==> src/rtl/vid_hseq.sv <==
// Horizontal timing sequencer: an 11-bit pixel counter is compared against
// programmable period, blank and sync registers to produce the line strobes.
module vid_hseq #(
  parameter int W = 11
) (
  input  logic         clk,
  input  logic         resetl,
  input  logic         enable,
  input  logic         reg_wr,
  input  logic [2:0]   reg_addr,
  input  logic [W-1:0] reg_data,
  output logic [W-1:0] hcount,
  output logic         hblank,
  output logic         hsync,
  output logic         half_line,
  output logic         line_end,
  output logic         o_dbg_state
);

  typedef enum logic {
    ST_IDLE = 1'b0,
    ST_RUN  = 1'b1
  } state_t;

  state_t       r_state;
  logic [W-1:0] r_hp, r_hbb, r_hbe, r_hss, r_hse;
  logic         w_wrap;
  logic         w_half_hit;

  // The all-ones term bounds the line when HP is programmed below the count.
  assign w_wrap      = (hcount == r_hp) || (hcount == {W{1'b1}});
  assign w_half_hit  = (hcount == (r_hp >> 1));
  assign o_dbg_state = (r_state == ST_RUN);

  always_ff @(posedge clk or negedge resetl) begin
    if (!resetl) begin
      r_hp  <= W'(844);
      r_hbb <= W'(640);
      r_hbe <= W'(844);
      r_hss <= W'(656);
      r_hse <= W'(752);
    end else if (reg_wr) begin
      case (reg_addr)
        3'd0:    r_hp  <= reg_data;
        3'd1:    r_hbb <= reg_data;
        3'd2:    r_hbe <= reg_data;
        3'd3:    r_hss <= reg_data;
        3'd4:    r_hse <= reg_data;
        default: ;
      endcase
    end
  end

  always_ff @(posedge clk or negedge resetl) begin
    if (!resetl) begin
      r_state   <= ST_IDLE;
      hcount    <= '0;
      hblank    <= 1'b1;
      hsync     <= 1'b0;
      half_line <= 1'b0;
      line_end  <= 1'b0;
    end else begin
      case (r_state)
        ST_IDLE: begin
          hcount    <= '0;
          hblank    <= 1'b1;
          hsync     <= 1'b0;
          half_line <= 1'b0;
          line_end  <= 1'b0;
          if (enable) r_state <= ST_RUN;
        end
        ST_RUN: begin
          if (!enable) begin
            r_state   <= ST_IDLE;
            hcount    <= '0;
            hblank    <= 1'b1;
            hsync     <= 1'b0;
            half_line <= 1'b0;
            line_end  <= 1'b0;
          end else begin
            hcount    <= w_wrap ? '0 : hcount + W'(1);
            line_end  <= w_wrap;
            half_line <= w_half_hit;
            // Set is tested first so equal begin/end registers latch high.
            if (hcount == r_hbb)      hblank <= 1'b1;
            else if (hcount == r_hbe) hblank <= 1'b0;
            if (hcount == r_hss)      hsync  <= 1'b1;
            else if (hcount == r_hse) hsync  <= 1'b0;
          end
        end
        default: r_state <= ST_IDLE;
      endcase
    end
  end

endmodule

==> config.mk <==
export PLATFORM = ihp-sg13g2
export DESIGN_NAME = vid_hseq
export DESIGN_NICKNAME = d
export VERILOG_FILES = /design/src/rtl/vid_hseq.sv
export SDC_FILE = /design/constraint.sdc
export NUM_CORES = 1
export LEC_CHECK = 0
export BUFFER_PORTS_ARGS = -buffer_cell sg13g2_buf_2
export CAP_MARGIN = 10
export CELL_PAD_IN_SITES_DETAIL_PLACEMENT = 0
export CELL_PAD_IN_SITES_GLOBAL_PLACEMENT = 1
export CORE_ASPECT_RATIO = 0.9
export CORE_UTILIZATION = 41
export CTS_BUF_LIST = sg13g2_buf_8
export DETAILED_ROUTE_END_ITERATION = 8
export GPL_ROUTABILITY_DRIVEN = 0
export PLACE_DENSITY_LB_ADDON = 0.15
export SETUP_SLACK_MARGIN = 0.2
export SLEW_MARGIN = 20
export SYNTH_ARGS = -nofsm -noshare
export SYNTH_HDL_FRONTEND = slang
export SYNTH_SLANG_ARGS = --single-unit
==> constraint.sdc <==
create_clock -name clk -period 1.8 [get_ports clk]
set_clock_uncertainty 0.05 [all_clocks]
set_input_delay 0.54 -clock clk [delete_from_list [all_inputs] [get_ports clk]]
set_output_delay 0.54 -clock clk [all_outputs]
set_load 0.005 [all_outputs]
# --- After elaboration in Yosys (flattened, before gate mapping) ---
# Cells that the tools add are included.
totals:
  word_cells: 49
  out_inout_bits: 16
  ff_bits: 71
  inputBits: 18
op_classes:
  reduce_logical: 7
  n_eq_ne: 13
  bitwise_logic: 1
  add_sub_neg: 1
  n_mux: 16
ops:
  columns: ["operator", "n"]
  rows:
  - ["== test 11 bit", 5]
  - ["2-to-1 mux 11 bit", 2]
  - ["case mux 11 bit (2 select lines)", 1]
  - ["adder 11 x 1 -> 11 bit (second input constant)", 1]
  - ["== test 11 x 10 -> 1 bit", 1]
  - ["== test 11 bit (second input constant)", 1]
  - ["AND reduction 2 bit", 5]
  - ["2-to-1 mux 1 bit", 9]
  - ["inequality test 4 x 2 -> 1 bit (second input constant)", 2]
  - ["case mux 1 bit (2 select lines)", 4]
  - ["== test 3 x 2 -> 1 bit (second input constant)", 2]
  - ["== test 3 x 1 -> 1 bit (second input constant)", 1]
  - ["== test 3 bit (second input constant)", 1]
  - ["zero test 3 bit", 1]
  - ["logical OR 1 bit", 1]
  - ["NOT 1 bit", 1]

# --- Logic depth before layout (Yosys ltp) ---
logic_depth:
  depth_word: 5
  depth_mapped: 6
  depth_no_buf: 4

# --- Least setup slack after synthesis ---
# Ideal clock, no wire load.
synth_path:
  kind: "input-to-reg"
  start: "input port reg_addr[1]"
  end: "register r_hss[10]"
  arrival_time_ns: 1.122
  n_path_buf: 1
  slack_ns: 0.506
  t_required_ns: 1.628
  setup_ns: 0.122
  stages: 4
  cell_sequence: "nand2_1 > nor3_2 > buf_2 > mux2_1"
synth_between:
  elab_chain_len: 2
synth_rtl:
  columns: ["item", "line_no", "source"]
  rows:
  - ["from (decl)", "10", "input logic [2:0] reg_addr,"]
  - ["== test 3 x 2 -> 1 bit", "43", "case (reg_addr)"]
  - ["AND reduction 2 bit (no line)", null, null]
  - ["to (signal assigned)", "47", "3'd3: r_hss <= reg_data;"]
  - ["to (decl)", "26", "logic [W-1:0] r_hp, r_hbb, r_hbe, r_hss, r_hse;"]
# No other way between the ends.
# A chain may end at the register's enable or synchronous reset.

# --- Final worst setup path ---
layout_path:
  start: "register hcount[9]"
  end: "output port hcount[9]"
layout_lines:
  columns: ["item", "line_no", "source"]
  rows:
  - ["from (decl)", "12", "output logic [W-1:0] hcount,"]
  - ["from (signal assigned)", "81", "hcount <= w_wrap ? '0 : hcount + W'(1);"]
# No word-level cell between the ends.

==> results by group <==
CTS
  – Root buf cell: buf_8
  – Clock Path Buffers: 2
  – CTS clk-pin slew, worst paths: ~0.030 ns
  – Clock sinks: 71
  – Num CTS Buffers: 17
  – Post-CTS setup buffer count: 0
  – TritonCTS clock tree: built
  – CTS Hold Bufs: 0
  – Skew-Pair Late Insertion Delay: 0.22 ns
  – Post-CTS Resized: 0
  – H-tree depth: 4

Pwr
  – Leakage: 562 nW
  – Comb pwr share: around a tenth
  – Worst VDD drop: 19300 µV
  – Sw Ratio: between 10% and 20%
  – PD cells: roughly 570 nW/µm²
  – Sequential power share: 62.3%
  – Internal power: 3.38 mW
  – Net Sw Power: about 0.73 mW
  – Clock power share: 27.8%

Logic synthesis
  – Mux cell area share after synthesis: about a tenth
  – Seq/Total Area, Yosys: a little over half
  – Post-synthesis simple-gate area fraction: between 10% and 20%
  – Largest family of logic cells by synthesized area: XOR/XNOR gates
  – Post-synth cell types: 22
  – Count leader, synth: dfrbpq_1
  – Xor and xnor fraction of the mapped netlist area: approximately 16%
  – Most instantiated cells after synthesis: 71 x dfrbpq_1, 39 x xnor2_1, 36 x mux2_1, 36 x xor2_1
  – Post-Syn Area: 6600 µm²
  – Top_reg_cell synth: dfrbpq_1
  – Syn Nets: 331
  – Post-Synthesis Cells: between 300 and 400
  – Compound-Gate Fraction of Synth Area: 3.10%
  – Synth area leaders: dfrbpq_1 53%, mux2_1 9.9%, xnor2_1 8.6%
  – Post-synth top area cell: dfrbpq_1
  – Yosys reg bits: just over 70
  – Share of the synthesized area in the top cell type: between 50% and 60%
  – Avg Inst Size Synth: around 21 µm²
  – Synth warn: 1

STA
  – Worst slew pin tran: between 0.4 and 0.5 ns
  – Hold Fails Final Rpt: 0
  – Final critical-path setup slack: ~0.38 ns
  – Clock period minus final worst setup slack: 1.42 ns
  – Relative max-transition margin: 83.7%
  – Total negative slack: 0 ns
  – FMAX: 0.706 GHz
  – Final worst path period share: 78.7%
  – Pins over their fanout limit: 1
  – RSZ-0062 raised after global routing: no
  – Setup Viol. Count Final: 0
  – Pins over their slew limit: 0

Routing
  – Vias: around 2300
  – Per-cell routed wire length: roughly 30 µm
  – DR DRC count: 0
  – Via-per-instance ratio: between 6 and 7
  – First drt pass iteration count: 4
  – Final WL: around 12 mm
  – Post-route ant nets: 0
  – 1st-iter DRT viols: ~140

Layout
  – Register Area: around 3500 µm²
  – Filler cell count: 919
  – Multi-input gate area: approximately 2700 µm²
  – Share of layout cells above drive strength 1: between 15 and 20%
  – Final cell count without fillers: 387
  – Area delta synth->final: 9.84%
  – Post-layout nets: roughly 400
  – Ant diodes: 0

Critical path
  – Worst Path Max Fanout: 5
  – Crit. End Element: primary output
  – Worst Path Required: 1.21 ns
  – WS Path Type: reg2out
  – Crit path DAT: roughly 0.83 ns
  – Startpoint Class: flop

Floorplan
  – Core area: around 16000 µm²
  – Top-Level Pins: 34
  – Row count: 31
  – Well Taps: 0
  – Initial Util: between 40% and 50%
  – Die height: about 160 µm
  – Die area: about 26000 µm²
  – Die X: between 150 and 200 µm

Global routing
  – Pin count of the biggest net entering global routing: 17
  – Via count of the first global-routing pass: 2528
  – Gr ovfl total: 0
  – First-pass GRT wire length: about 18 mm
  – Initial antenna violation count: 0
  – Total GRT Usage: 6.38%

Place
  – Post-DP HPWL: roughly 9 mm
  – Pre-CTS setup slack: 0.287 ns
  – Port bufs: 33
  – Placed insts: around 360

Worst hold path
  – Hold Crit Class: reg2reg

Run status
  – Status: finished with violations
  – Failing checks: fanout limit

Run
  – Max-cap violation count: 0
-- cell usage in the layout (no fill, tap or decap) --
master | netlist | final
xnor2_1 | 39 | 39
nor4_2 | 1 | 1
a21oi_1 | 8 | 8
a221oi_1 | 1 | 1
buf_8 | 13 | 18
nand3_1 | 11 | 11
nor2b_1 | 1 | 1
or3_1 | 1 | 1
inv_1 | 7 | 16
nor3_2 | 3 | 3
o21ai_1 | 13 | 13
buf_1 | 1 | 29
nor4_1 | 7 | 7
nand2_1 | 18 | 18
nor2_1 | 10 | 10
xor2_1 | 36 | 36
buf_2 | 6 | 40
nand4_1 | 10 | 10
nor3_1 | 18 | 18
dfrbpq_1 | 71 | 71
mux2_1 | 36 | 36
-- routing by layer --
| metal | routed length [µm] | global-route usage [%] | vias up |
|---|---|---|---|
| Metal4 | 145 | 0 | 0 |
| Metal3 | 5370 | 10.7 | 22 |
| Metal1 | - | - | 1257 |
| Metal2 | 6020 | 15.4 | 1059 |
| Metal5 | 0 | 0 | - |
-- flip-flops by register name, summed over array words and instances (netlist names) --
name / flops
r_hp: 11
r_hbe: 11
half_line: 1
r_hss: 11
hsync: 1
o_dbg_state: 1
r_hbb: 11
hcount: 11
hblank: 1
line_end: 1
r_hse: 11
-- area by class of cell --
class	instances	area share, %
Clock inverter	9	0.675
Sequential cell	71	47.9
Clock buffer	17	5.53
Multi-Input combinational cell	213	37.1
Timing Repair Buffer	70	8.23
Inverter	7	0.525
-- stage by stage --
step           power [mW]  cell area [µm²]  hold slack (ns)  util, %
3_3_place_gp         2.99             6800            0.234     43.5
4_1_cts              4.14             7250            0.244     46.4
3_5_place_dp         3.00             6800            0.236     43.5
6_report             4.12             7250            0.239     46.4
5_1_grt              4.28             7250            0.255     46.4
2_1_floorplan        2.86             6600            0.222        -
-- worst paths after layout --
| kind | from | slack, ns | end | cells after the start |
|---|---|---|---|---|
| min in group asynchronous | resetl | 0.50 | r_hse[1] | 1 |
| worst max register to register | hcount[1] | 0.49 | hcount[5] | 5 |
| worst max-delay path | hcount[9] | 0.38 | hcount[9] | 2 |
| worst min-delay path | r_hbb[9] | 0.24 | r_hbb[9] | 2 |
| worst min register to register | r_hbb[9] | 0.24 | r_hbb[9] | 2 |
| max in group asynchronous | resetl | 0.73 | r_hse[8] | 3 |
-- cell families after synthesis --
logic type	count (synthesis)
compound gates	22
xor+xnor	75
buf+inv	29
flops	71
mux	36
simple gates	80
-- power by group through the flow --
| stage | logic [mW] | clock network (mW) | registers (mW) |
|---|---|---|---|
| 4_1_cts | 0.413 | 1.16 | 2.57 |
| 5_1_grt | 0.458 | 1.24 | 2.59 |
| 3_5_place_dp | 0.409 | 0 | 2.59 |
| 2_1_floorplan | 0.303 | 0 | 2.55 |
| 6_report | 0.407 | 1.14 | 2.57 |
| 3_3_place_gp | 0.404 | 0 | 2.59 |
-- worst max-delay path, stage by stage (launching register included) --
cell and delay [ns]:
dfrbpq_1 0.25, buf_1 0.22, buf_2 0.13
Note: power is estimated with default switching activity, not from simulation.
